--- src/rtl/uart_pkg.sv ---
// Shared UART definitions: line-state encoding, parity selectors and the parity helper.
// Used by both the transmit and receive paths.
package uart_pkg;

  typedef enum logic [2:0] {
    IDLE   = 3'd0,
    START  = 3'd1,
    DATA   = 3'd2,
    PARITY = 3'd3,
    STOP   = 3'd4
  } uart_state_e;

  localparam logic EVEN_PARITY    = 1'b0;
  localparam logic ODD_PARITY     = 1'b1;
  localparam int   MAX_DATA_WIDTH = 9;

  // Narrower words are zero-extended by the caller, which leaves the XOR reduction unchanged.
  function automatic logic calc_parity(input logic [MAX_DATA_WIDTH-1:0] data,
                                       input logic                      par_typ);
    return (par_typ == ODD_PARITY) ? ~^data : ^data;
  endfunction

endpackage

--- src/rtl/uart_sync_fifo.sv ---
// Single-clock word FIFO with show-ahead read data and an occupancy counter.
// Pushes when full and pops when empty are ignored.
module uart_sync_fifo #(
  parameter int DATA_WIDTH = 8,
  parameter int FIFO_DEPTH = 4
) (
  input  logic                  CLK,
  input  logic                  RST,
  input  logic                  push,
  input  logic                  pop,
  input  logic [DATA_WIDTH-1:0] wdata,
  output logic [DATA_WIDTH-1:0] rdata,
  output logic                  full,
  output logic                  empty
);

  localparam int PTR_W = $clog2(FIFO_DEPTH);
  localparam int CNT_W = PTR_W + 1;
  localparam logic [PTR_W-1:0] PTR_ONE   = PTR_W'(1);
  localparam logic [CNT_W-1:0] CNT_ONE   = CNT_W'(1);
  localparam logic [CNT_W-1:0] CNT_FULL  = CNT_W'(FIFO_DEPTH);
  localparam logic [CNT_W-1:0] CNT_EMPTY = {CNT_W{1'b0}};

  logic [DATA_WIDTH-1:0] mem_q [FIFO_DEPTH];
  logic [PTR_W-1:0]      wr_ptr_q, wr_ptr_d;
  logic [PTR_W-1:0]      rd_ptr_q, rd_ptr_d;
  logic [CNT_W-1:0]      count_q, count_d;
  logic                  wr_en_s, rd_en_s;

  assign full    = (count_q == CNT_FULL);
  assign empty   = (count_q == CNT_EMPTY);
  assign wr_en_s = push & ~full;
  assign rd_en_s = pop & ~empty;
  assign rdata   = mem_q[rd_ptr_q];

  always_comb begin
    wr_ptr_d = wr_ptr_q;
    rd_ptr_d = rd_ptr_q;
    count_d  = count_q;
    if (wr_en_s) begin
      wr_ptr_d = wr_ptr_q + PTR_ONE;
    end else begin
      wr_ptr_d = wr_ptr_q;
    end
    if (rd_en_s) begin
      rd_ptr_d = rd_ptr_q + PTR_ONE;
    end else begin
      rd_ptr_d = rd_ptr_q;
    end
    case ({wr_en_s, rd_en_s})
      2'b10:   count_d = count_q + CNT_ONE;
      2'b01:   count_d = count_q - CNT_ONE;
      default: count_d = count_q;
    endcase
  end

  always_ff @(posedge CLK) begin
    if (RST) begin
      wr_ptr_q <= {PTR_W{1'b0}};
      rd_ptr_q <= {PTR_W{1'b0}};
      count_q  <= CNT_EMPTY;
    end else begin
      wr_ptr_q <= wr_ptr_d;
      rd_ptr_q <= rd_ptr_d;
      count_q  <= count_d;
    end
  end

  // Storage needs no reset: the counter alone defines which entries are valid.
  always_ff @(posedge CLK) begin
    if (wr_en_s) begin
      mem_q[wr_ptr_q] <= wdata;
    end
  end

endmodule

--- src/rtl/uart_tx_buffered.sv ---
// Buffered UART transmitter: word FIFO feeding a frame FSM with per-frame latched
// parity, stop-bit and bit-time configuration. TX_OUT and BUSY are registered from the FSM state.
module uart_tx_buffered
  import uart_pkg::*;
#(
  parameter int DATA_WIDTH  = 8,
  parameter int FIFO_DEPTH  = 4,
  parameter int PRESC_WIDTH = 6
) (
  input  logic                   CLK,
  input  logic                   RST,
  input  logic [DATA_WIDTH-1:0]  P_DATA,
  input  logic                   DATA_VALID,
  output logic                   READY,
  input  logic                   PAR_EN,
  input  logic                   PAR_TYP,
  input  logic                   STOP2,
  input  logic [PRESC_WIDTH-1:0] PRESCALE,
  output logic                   TX_OUT,
  output logic                   BUSY
);

  localparam int IDX_W = $clog2(DATA_WIDTH);
  localparam logic [IDX_W-1:0]       IDX_ZERO   = {IDX_W{1'b0}};
  localparam logic [IDX_W-1:0]       IDX_ONE    = IDX_W'(1);
  localparam logic [IDX_W-1:0]       IDX_LAST   = IDX_W'(DATA_WIDTH - 1);
  localparam logic [PRESC_WIDTH-1:0] PRESC_ZERO = {PRESC_WIDTH{1'b0}};
  localparam logic [PRESC_WIDTH-1:0] PRESC_ONE  = PRESC_WIDTH'(1);

  uart_state_e             state_q;
  logic [PRESC_WIDTH-1:0]  cnt_q, presc_q;
  logic [IDX_W-1:0]        idx_q;
  logic                    stop_idx_q;
  logic [DATA_WIDTH-1:0]   shift_q;
  logic                    par_bit_q, par_en_q, stop2_q;
  logic                    tx_q, busy_q, rst_hold_q;

  logic                    push_s, pop_s, full_s, empty_s;
  logic                    bit_end_s, last_stop_s, line_s;
  logic [DATA_WIDTH-1:0]   rdata_s;
  logic [MAX_DATA_WIDTH-1:0] rdata_ext_s;

  uart_sync_fifo #(
    .DATA_WIDTH (DATA_WIDTH),
    .FIFO_DEPTH (FIFO_DEPTH)
  ) u_fifo (
    .CLK   (CLK),
    .RST   (RST),
    .push  (push_s),
    .pop   (pop_s),
    .wdata (P_DATA),
    .rdata (rdata_s),
    .full  (full_s),
    .empty (empty_s)
  );

  // READY stays low through the cycle following a reset edge, then tracks FIFO space.
  assign READY       = ~full_s & ~rst_hold_q;
  assign push_s      = DATA_VALID & READY;
  assign rdata_ext_s = MAX_DATA_WIDTH'(rdata_s);
  assign bit_end_s   = (cnt_q == (presc_q - PRESC_ONE));
  assign last_stop_s = ~stop2_q | stop_idx_q;
  assign pop_s       = ~empty_s & ((state_q == IDLE) |
                                   ((state_q == STOP) & bit_end_s & last_stop_s));
  assign TX_OUT      = tx_q;
  assign BUSY        = busy_q;

  always_comb begin
    line_s = 1'b1;
    case (state_q)
      START:   line_s = 1'b0;
      DATA:    line_s = shift_q[0];
      PARITY:  line_s = par_bit_q;
      default: line_s = 1'b1;
    endcase
  end

  always_ff @(posedge CLK) begin
    rst_hold_q <= RST;
  end

  // Frame FSM; a pop always starts a new frame, from IDLE or from the last stop cycle.
  always_ff @(posedge CLK) begin
    if (RST) begin
      state_q    <= IDLE;
      cnt_q      <= PRESC_ZERO;
      presc_q    <= PRESC_ONE;
      idx_q      <= IDX_ZERO;
      stop_idx_q <= 1'b0;
      shift_q    <= {DATA_WIDTH{1'b0}};
      par_bit_q  <= 1'b0;
      par_en_q   <= 1'b0;
      stop2_q    <= 1'b0;
      tx_q       <= 1'b1;
      busy_q     <= 1'b0;
    end else begin
      tx_q   <= line_s;
      busy_q <= (state_q != IDLE);
      if (pop_s) begin
        state_q    <= START;
        cnt_q      <= PRESC_ZERO;
        idx_q      <= IDX_ZERO;
        stop_idx_q <= 1'b0;
        shift_q    <= rdata_s;
        par_bit_q  <= calc_parity(rdata_ext_s, PAR_TYP);
        par_en_q   <= PAR_EN;
        stop2_q    <= STOP2;
        presc_q    <= (PRESCALE == PRESC_ZERO) ? PRESC_ONE : PRESCALE;
      end else if (state_q != IDLE) begin
        cnt_q <= bit_end_s ? PRESC_ZERO : (cnt_q + PRESC_ONE);
        if (bit_end_s) begin
          case (state_q)
            START: begin
              state_q <= DATA;
              idx_q   <= IDX_ZERO;
            end
            DATA: begin
              shift_q <= shift_q >> 1;
              if (idx_q == IDX_LAST) begin
                state_q <= par_en_q ? PARITY : STOP;
              end else begin
                idx_q <= idx_q + IDX_ONE;
              end
            end
            PARITY: state_q <= STOP;
            STOP: begin
              if (last_stop_s) begin
                state_q <= IDLE;
              end else begin
                stop_idx_q <= 1'b1;
              end
            end
            default: state_q <= IDLE;
          endcase
        end
      end
    end
  end

endmodule

--- config.mk ---
export PLATFORM = ihp-sg13g2
export DESIGN_NAME = uart_tx_buffered
export DESIGN_NICKNAME = d
export VERILOG_FILES = /design/src/rtl/uart_pkg.sv /design/src/rtl/uart_sync_fifo.sv /design/src/rtl/uart_tx_buffered.sv
export SDC_FILE = /design/constraint.sdc
export NUM_CORES = 1
export LEC_CHECK = 0
export BUFFER_PORTS_ARGS = -buffer_cell sg13g2_buf_4
export CORE_MARGIN = 22
export CORE_UTILIZATION = 35
export DETAILED_ROUTE_END_ITERATION = 7
export MAX_ROUTING_LAYER = Metal4
export PLACE_DENSITY = 0.5
export SKIP_CTS_REPAIR_TIMING = 1
export SLEW_MARGIN = 20
export SYNTH_ARGS = -nofsm -noshare
export SYNTH_HDL_FRONTEND = slang
export SYNTH_SLANG_ARGS = --single-unit
--- constraint.sdc ---
create_clock -name CLK -period 3.2 [get_ports CLK]
set_input_delay 0.64 -clock CLK [delete_from_list [all_inputs] [get_ports CLK]]
set_output_delay 0.64 -clock CLK [all_outputs]
set_load 0.01 [all_outputs]
==> run metrics, run 1 <==
Ys Warns=1; Clock Latency Late Sink=approximately 330 ps; vias in the first global route=2,675; leakage power=718 nW; Layout Utilization=a little over two fifths; Seq/Total Area, Yosys=54.5%; P per Cell Area=421 nW/um^2; Vias=2,450; HP Class=reg2reg; Compound-Gate Fraction of Synth Area=~6.9%; clk sinks=74; max-fanout violation count=1; Sum Neg Setup Slack=0 ps; Die X-Extent=182 um; quantity of I/O buffers inserted on ports=22; Starting Density=35.5%; fillcell total=between 1,000 and 1,500; Crit Path Category=reg2reg; endpoint class of the critical path=register; largest net degree at the start of global routing=17; core area=18,700 um^2; DIE AREA=33,100 um^2; DRT iter0 DRCs=86; Final Critical Period=~1900 ps; CP most frequent cell=mux2_1; post-route ant nets=0; Tapcells=0; Final setup viols=0; critical path arrival=2140 ps; XOR/XNOR share of the synthesized area=5.23%; FP Rows=36; Pre-antenna DRT Iters=4; maximum vdd ir drop=between 10,000 and 15,000 uV; Max-slew headroom=77.2%; I/O Pins=23; Clock Pin Slew Worst Setup and Hold Paths=30 ps; TritonCTS clock tree=done; syn avg cell area=20.0 um^2; RSZ-0062 raised after global routing=false; FMAX=520 MHz; Final period util=between 60 and 70%; fin nets=464; share of cells above drive strength 1=9.60%; Slew @ Worst Pin=571 ps; startpoint types=register; Final Skew=4.16 ps; Layout area overhead=18.5%; first-pass GRT wire length=16,700 um; Synth cell types=28; residual overflow from global routing=0; dpl cells=425; cells after synthesis=about 330; Setup Slack @ Placement=roughly 1200 ps; post-route DRC violation count=0; max_cap viols=0; wirelength, routed=10,300 um; Root Driver=buf_4; detailed placer's ending HPWL=7690 um; WL/cell=23.0 um; cells along the critical path=nor4_2 > xnor2_1 > a221oi_1 > nor3_2 > o21ai_1 > buf_2 > mux2_1 > mux2_1; failing checks=fanout limit; count of final max-slew check failures=0; WP data required=3410 ps; diode count=0; Max stage delay on crit path=330 ps; worst setup margin=1280 ps; Seq cells post-synth=74; post-synthesis simple-gate area fraction=15.4%; gr usage total=6.24%; CTS Buffer Depth=2; DIE HEIGHT=182 um; initial antenna violation count=0; CP max stage cell=o21ai_1; GP Congestion=just under 0.6; Max H-tree Level=4; CP max FO=8; Num CTS Buffers=17; Non-Filler Instances=~450; outcome=complete, but fails checks; combinational family with the most area after synthesis=simple AND/OR/NAND/NOR gates; cell area after synthesis=6660 um^2; Fin. Hold Viols=0; vias per std cell=about 5.5; post-synthesis mux area share=about 15%
[area by class of cell]
class	count	area [um^2]	share of cell area [%]
clock buffer	17	392	4.97
clock inverter	6	32.7	0.414
inverter	9	49.0	0.621
sequential	74	3630	46.0
timing repair buffer	36	423	5.36
multi-input combinational	232	2830	35.8
tie	74	537	6.81
[synth_stat cells]
master	count	share of area, %
a21o_1	1	0.19
dfrbpq_1	74	54
a22oi_1	7	1.1
mux4_1	8	4.6
nor3_2	1	0.25
o21ai_1	7	0.95
buf_1	11	1.2
xnor2_1	17	3.7
nand2_1	30	3.3
buf_8	1	0.35
nor3_1	8	1.1
a21oi_1	29	4.0
a221oi_1	3	0.65
nor4_1	6	0.98
nor4_2	2	0.65
mux2_1	38	10
tiehi	1	0.11
xor2_1	7	1.5
buf_2	5	0.68
nor2_1	19	2.1
nand2b_1	4	0.55
nand3_1	14	1.9
or2_1	4	0.55
inv_1	9	0.74
and2_1	9	1.2
nor2b_1	11	1.5
or3_1	3	0.57
nand3b_1	4	0.76
[flip-flops by register name (all words and copies together) (netlist names), named ones only]
signal / cells
u_fifo.count_q: 3
shift_q: 8
u_fifo.wr_ptr_q: 2
rst_hold_q: 1
stop_idx_q: 1
u_fifo.mem_q: 32
cnt_q: 6
par_bit_q: 1
TX_OUT: 1
u_fifo.rd_ptr_q: 2
presc_q: 6
BUSY: 1
state_q: 3
idx_q: 3
stop2_q: 1
par_en_q: 1
[routing by layer]
metal	wire, um	global-route usage [%]	vias up	share of wire [%]
Metal1	-	-	1386	-
Metal3	4470	7.22	14	43
Metal5	0	-	-	0
Metal4	130	0	0	1.3
Metal2	5710	11.2	1050	55
[cell usage in the layout, fill, tap and decap left out, types with 15 or more instances in the layout]
master,n
buf_8,16
nor2_1,19
a21oi_1,29
xnor2_1,17
tiehi,74
nand2_1,30
dfrbpq_1,74
buf_4,23
inv_1,15
mux2_1,38
[where the power goes]
part | total (W) | internal (W) | switching (W)
registers | 0.00176 | 0.00163 | 0.000126
logic | 0.000925 | 0.000464 | 0.000461
clock network | 0.000637 | 0.000382 | 0.000254
total | 0.00332 | 0.00248 | 0.000841
[worst max-delay path: cells and delay by family (launching register included)]
kind | cells | cell delay, ps
AOI/OAI and AO/OA | 2 | 620
and+or+nand+nor | 2 | 320
muxes | 2 | 320
DFF | 1 | 220
buffers and inverters | 1 | 220
xor gates and xnor gates | 1 | 100
[cells by family (layout without fill, tap and decap cells)]
| group | count (synthesis) | count (layout) |
|---|---|---|
| and+or+nand+nor | 115 | 115 |
| DFF | 74 | 74 |
| AOI/OAI and AO/OA | 47 | 47 |
| muxes | 46 | 46 |
| buffers and inverters | 26 | 68 |
| xor gates and xnor gates | 24 | 24 |
| other | 1 | 74 |
[metrics by stage]
step,hold slack [ps],instance area (um^2),total power [W]
2_1_floorplan,262,7190,0.00251
3_3_place_gp,282,7460,0.00271
3_5_place_dp,284,7460,0.00272
4_1_cts,295,7880,0.00336
5_1_grt,302,7880,0.00352
6_report,288,7880,0.00332
[final timing paths]
path | from | to | slack (ps) | cells after the start
setup / recovery | presc_q[0]$_SDFFE_PP1P_ | u_fifo.count_q[2]$_SDFFE_PP0P_ | 1280 | 8
hold / removal | stop_idx_q$_SDFFE_PP0P_ | stop_idx_q$_SDFFE_PP0P_ | 290 | 2
setup reg to reg | presc_q[0]$_SDFFE_PP1P_ | u_fifo.count_q[2]$_SDFFE_PP0P_ | 1280 | 8
hold reg to reg | stop_idx_q$_SDFFE_PP0P_ | stop_idx_q$_SDFFE_PP0P_ | 290 | 2
Note: power is estimated with default switching activity, not from simulation.
==> inputs of run 2 (changes only) <==
- PLACE_DENSITY: 0.5 -> 0.52
- clock period: 3.2 -> 1.6 ns (I/O delays scaled with it)
==> run 2 against run 1 <==
Core utilization increased by 2.0 points. Non-clock buffer count increased by 31. Setup slack lost 1200 ps. Via count increased by 5.3%. The run still ends with fanout limit unresolved. Maximum frequency rose by 30%. Die area unchanged. Critical path type unchanged. Highest routed layer unchanged.
==> run metrics, run 2 (synthesis gave the netlist of run 1 again) <==
post-route DRC violation count=0 (unchanged); Vias=2,579 (+5.3%); fin nets=495 (+6.7%); biggest regs=u_fifo.mem_q: 32 flops, shift_q: 8 flops; Fin. Hold Viols=0 (unchanged); diode count=0 (unchanged); endpoint class of the critical path=register; Metal4 wire len=85 um (-35%); GP Congestion=0.582 (-0.14%); Layout area overhead=24.1%; vias per std cell=5.38 (-1.5%); Max-slew headroom=78.4% (+1.2 points); Final Skew=4.20 ps (+0.0365 ps); Crit Path Category=reg2reg; clk sinks=74 (unchanged); wirelength, routed=10,400 um (+0.72%); WL Metal2=5770 um (+1.1%); count of final max-slew check failures=0 (unchanged); RSZ-0062 raised after global routing=true; gr usage total=6.25% (+0.012 points); cells along the critical path=nor4_2 > buf_1 > nor4_1 > a221oi_1 > buf_1 > or3_1 > a21oi_2 > buf_8 > buf_16 > a22oi_1 > a21oi_1; maximum vdd ir drop=8610 uV (-41%); CP most frequent cell=buf_1; leakage power=698 nW (-2.8%); max-fanout violation count=1 (unchanged); P per Cell Area=857 nW/um^2 (+100%); max_cap viols=0 (unchanged); Final setup viols=0 (unchanged); HP Class=in2reg; Num CTS Buffers=17 (unchanged); Slew @ Worst Pin=541 ps (-29.6 ps); I/O Pins=23 (unchanged); Clock Latency Late Sink=330 ps (about the same); startpoint types=register; Final Critical Period=1490 ps (-439 ps); detailed placer's ending HPWL=7870 um (+2.3%); residual overflow from global routing=0 (unchanged); DIE AREA=33,100 um^2 (unchanged); largest net degree at the start of global routing=17 (unchanged); DRT iter0 DRCs=81 (-5.8%); commonest non-fill, non-tap cells in the layout=tiehi, dfrbpq_1, mux2_1; Max stage delay on crit path=200 ps (-130 ps); Final period util=92.8% (+33 points); RR Endpoint=shift_q[0]$_SDFFE_PP0P_; worst r2r src=presc_q[2]$_SDFFE_PP0P_; DIE HEIGHT=182 um (unchanged); hold_sp=RST; CTS Buffer Depth=2 (unchanged); Die X-Extent=182 um (unchanged); max FFs per register=32 (unchanged); core area=18,700 um^2 (unchanged); first-pass GRT wire length=17,200 um (+2.6%); worst path bufs/invs=4 (+3); Tapcells=0 (unchanged); routed wl Metal3=4520 um (+1.3%); cell family with most CP delay=compound AO/OA/AOI/OAI gates; Hold WS=158 ps (-130 ps); hold endpoint=cnt_q[0]$_SDFFE_PP0P_; fillcell total=1,128 (-0.27%); Clock Pin Slew Worst Setup and Hold Paths=30 ps (about the same); initial antenna violation count=0 (unchanged); failing checks=fanout limit; Non-Filler Instances=479 (+6.9%); WHS Path Cells=2 (unchanged); post-route ant nets=0 (unchanged); worst reg2reg setup slack=110 ps (-1160 ps); Max H-tree Level=4 (unchanged); most common cell after layout, fill and taps aside=tiehi; critical path arrival=1690 ps (-450 ps); WL/cell=21.7 um (-5.8%); outcome=complete, but fails checks; Pre-antenna DRT Iters=4 (unchanged); quantity of I/O buffers inserted on ports=22 (unchanged); Root Driver=buf_4; FMAX=673 MHz (+30%); vias in the first global route=2,772 (+3.6%); CP max stage cell=dfrbpq_2; CP max FO=8 (unchanged); top layer in use=Metal4; FP Rows=36 (unchanged); dpl cells=448 (+5.4%); worst-case reg-to-reg path depth=11 (+3); TritonCTS clock tree=done; Starting Density=35.5% (unchanged); share of cells above drive strength 1=12.9% (+3.3 points); WP data required=1800 ps (-1610 ps); Top reg by flops=u_fifo.mem_q
run 2: routing by layer:
metal	global-route usage, %	vias to the layer above
Metal2	11.2	1110
Metal3	7.25	21
Metal5	-	-
Metal4	0	0
Metal1	-	1448
run 2: how the worst max path moves through the flow:
stage / startpoint / end / depth (start not counted)
CTS: presc_q[1]$_SDFFE_PP0P_ / shift_q[0]$_SDFFE_PP0P_ / 10
global route: presc_q[2]$_SDFFE_PP0P_ / shift_q[0]$_SDFFE_PP0P_ / 11
finish: presc_q[2]$_SDFFE_PP0P_ / shift_q[0]$_SDFFE_PP0P_ / 11
floorplan: presc_q[1]$_SDFFE_PP0P_ / shift_q[6]$_SDFFE_PP0P_ / 8
detailed placement: presc_q[1]$_SDFFE_PP0P_ / shift_q[0]$_SDFFE_PP0P_ / 10
global placement: presc_q[1]$_SDFFE_PP0P_ / shift_q[0]$_SDFFE_PP0P_ / 10
run 2: final cells by class:
class                   instances  area, um^2  share of cell area [%]
flip-flops and latches         74        3630                    43.9
multi-input cells             232        2870                    34.7
repair buffers                 67         751                    9.10
tie cells                      74         537                    6.50
clock buffers                  17         392                    4.75
inverters                       9        49.0                   0.593
clock inverters                 6        32.7                   0.396
run 2: through the flow:
stage	setup slack, ps	power, W	instance area (um^2)	TNS, ps	utilization (%)
2_1_floorplan	154	0.00502	7190	0	-
3_3_place_gp	11.8	0.00560	7670	0	40.9
3_5_place_dp	-23.7	0.00563	7670	-187	40.9
4_1_cts	-52.2	0.00691	8100	-542	43.2
5_1_grt	-10.3	0.00749	8260	-10.3	44.0
6_report	115	0.00707	8260	0	44.0
run 2: where the power goes:
| group | total [W] | internal (W) | switching (W) |
|---|---|---|---|
| Combinational | 0.00233 | 0.00125 | 0.00108 |
| Clock | 0.00125 | 0.000763 | 0.000488 |
| Sequential | 0.00349 | 0.00327 | 0.000221 |
==> inputs of run 3 (changes only) <==
==> constraint.sdc (replaced) <==
create_clock -name CLK -period 1.6 [get_ports CLK]
set_input_delay 0.24 -clock CLK [delete_from_list [all_inputs] [get_ports CLK]]
set_output_delay 0.24 -clock CLK [all_outputs]
set_load 0.01 [all_outputs]
==> run 3 against run 2 <==
The flow still finishes with violations (fanout limit). Clock-buffer cell count did not move. Core utilization decreased by 0.54 points. Die area unchanged. Register-to-register slack about the same. Critical endpoint is now u_fifo.count_q[2]$_SDFFE_PP0P_. Highest routed layer unchanged.
==> run metrics, run 3 (synthesis gave the netlist of run 1 again) <==
critical path arrival=1690 ps (about the same); worst r2r src=presc_q[2]$_SDFFE_PP0P_; Crit Path Category=reg2reg; core area=18,700 um^2 (unchanged); max_cap viols=0 (unchanged); WL/cell=22.5 um (+3.7%); vias per std cell=5.42 (+0.72%); RSZ-0062 raised after global routing=true; CTS Buffer Depth=2 (unchanged); residual overflow from global routing=0 (unchanged); Max H-tree Level=4 (unchanged); worst setup margin=119 ps (+4.27 ps); Fin. Hold Viols=0 (unchanged); gr usage total=6.41% (+0.16 points); P per Cell Area=849 nW/um^2 (-0.94%); vias in the first global route=2,779 (+0.25%); Final period util=92.5% (-0.27 points); Final setup viols=0 (unchanged); largest net degree at the start of global routing=17 (unchanged); quantity of I/O buffers inserted on ports=22 (unchanged); first-pass GRT wire length=17,400 um (+1.4%); Vias=2,565 (-0.54%); max-fanout violation count=1 (unchanged); leakage power=701 nW (+0.51%); Layout area overhead=22.5%; fin nets=489 (-1.2%); HP Class=in2reg; DRT iter0 DRCs=56 (-31%); Final Critical Period=1480 ps (-4.27 ps); count of final max-slew check failures=0 (unchanged); detailed placer's ending HPWL=8080 um (+2.6%); initial antenna violation count=0 (unchanged); fillcell total=1,133 (+0.44%); outcome=complete, but fails checks; wirelength, routed=10,600 um (+2.4%); worst reg2reg setup slack=120 ps (about the same); worst-case reg-to-reg path depth=9 (-2); Num CTS Buffers=17 (unchanged); share of cells above drive strength 1=12.3% (-0.68 points); GP Congestion=0.583 (+0.17%); endpoint class of the critical path=register; Slew @ Worst Pin=542 ps (+1.19 ps); dpl cells=448 (unchanged); WP data required=1810 ps (about the same); maximum vdd ir drop=11,100 uV (+29%); Starting Density=35.5% (unchanged); Non-Filler Instances=473 (-1.3%); post-route ant nets=0 (unchanged); failing checks=fanout limit; RR Endpoint=u_fifo.count_q[2]$_SDFFE_PP0P_; Max-slew headroom=78.4% (about the same); Clock Latency Late Sink=330 ps (about the same); FMAX=675 MHz (+0.29%); CP max FO=5 (-3); commonest non-fill, non-tap cells in the layout=dfrbpq_1, tiehi, mux2_1; Clock Pin Slew Worst Setup and Hold Paths=30 ps (about the same); Die X-Extent=182 um (unchanged); clk sinks=74 (unchanged); diode count=0 (unchanged); max FFs per register=32 (unchanged); Setup Slack @ Placement=-8.03 ps (+15.7 ps); Sum Neg Setup Slack=0 ps (unchanged); I/O Pins=23 (unchanged); Tapcells=0 (unchanged); startpoint types=register; Root Driver=buf_4; Final Skew=7.19 ps (+2.99 ps); Worst Setup EP=u_fifo.count_q[2]$_SDFFE_PP0P_; Pre-antenna DRT Iters=4 (unchanged); Top reg by flops=u_fifo.mem_q; DIE HEIGHT=182 um (unchanged); biggest regs=u_fifo.mem_q: 32 flops, shift_q: 8 flops; CP startpoint=presc_q[2]$_SDFFE_PP0P_; post-route DRC violation count=0 (unchanged); DIE AREA=33,100 um^2 (unchanged); TritonCTS clock tree=done; FP Rows=36 (unchanged)
run 3: layout make-up:
cell class	count	area (um^2)	share of cell area, %
Clock buffer	17	392	4.81
Clock inverter	6	32.7	0.400
Inverter	9	49.0	0.601
Multi-Input combinational cell	232	2870	35.2
Sequential cell	74	3630	44.4
Tie cell	74	537	6.59
Timing Repair Buffer	61	653	8.01
run 3: how the worst min path moves through the flow:
stage | startpoint | to | slack, ps | depth (start not counted)
4_1_cts | PAR_EN | par_en_q$_SDFFE_PP0P_ | 60 | 3
5_1_grt | PAR_EN | par_en_q$_SDFFE_PP0P_ | 60 | 3
3_3_place_gp | idx_q[2]$_SDFFE_PP0P_ | idx_q[2]$_SDFFE_PP0P_ | 280 | 2
2_1_floorplan | stop_idx_q$_SDFFE_PP0P_ | stop_idx_q$_SDFFE_PP0P_ | 260 | 2
3_5_place_dp | stop_idx_q$_SDFFE_PP0P_ | stop_idx_q$_SDFFE_PP0P_ | 280 | 2
6_report | RST | cnt_q[0]$_SDFFE_PP0P_ | 70 | 2
run 3: routing by layer:
| layer | global-route usage (%) | wire length [um] |
|---|---|---|
| Metal4 | 0 | 141 |
| Metal3 | 7.11 | 4490 |
| Metal5 | - | 0 |
| Metal2 | 11.9 | 6000 |
run 3: worst max-delay path, stage by stage (launching register included):
cell and delay [ps]:
dfrbpq_1 210, nor4_2 170, buf_1 110, nor4_1 50, a221oi_1 170, nor3_2 70
o21ai_1 150, buf_1 140, mux2_1 170, mux2_1 130
run 3: report_power, final:
part           switching [W]  internal (W)  total (W)
clock network       0.000502      0.000764    0.00127
logic                0.00105       0.00111    0.00216
registers           0.000225       0.00327    0.00349
run 3: stage by stage:
stage	area (um^2)	power, W	util (%)	hold slack (ps)
3_3_place_gp	7670	0.00561	40.9	282
6_report	8160	0.00692	43.5	72.1
4_1_cts	8100	0.00694	43.2	63.5
3_5_place_dp	7670	0.00565	40.9	283
5_1_grt	8160	0.00733	43.5	58.4
2_1_floorplan	7190	0.00502	-	262
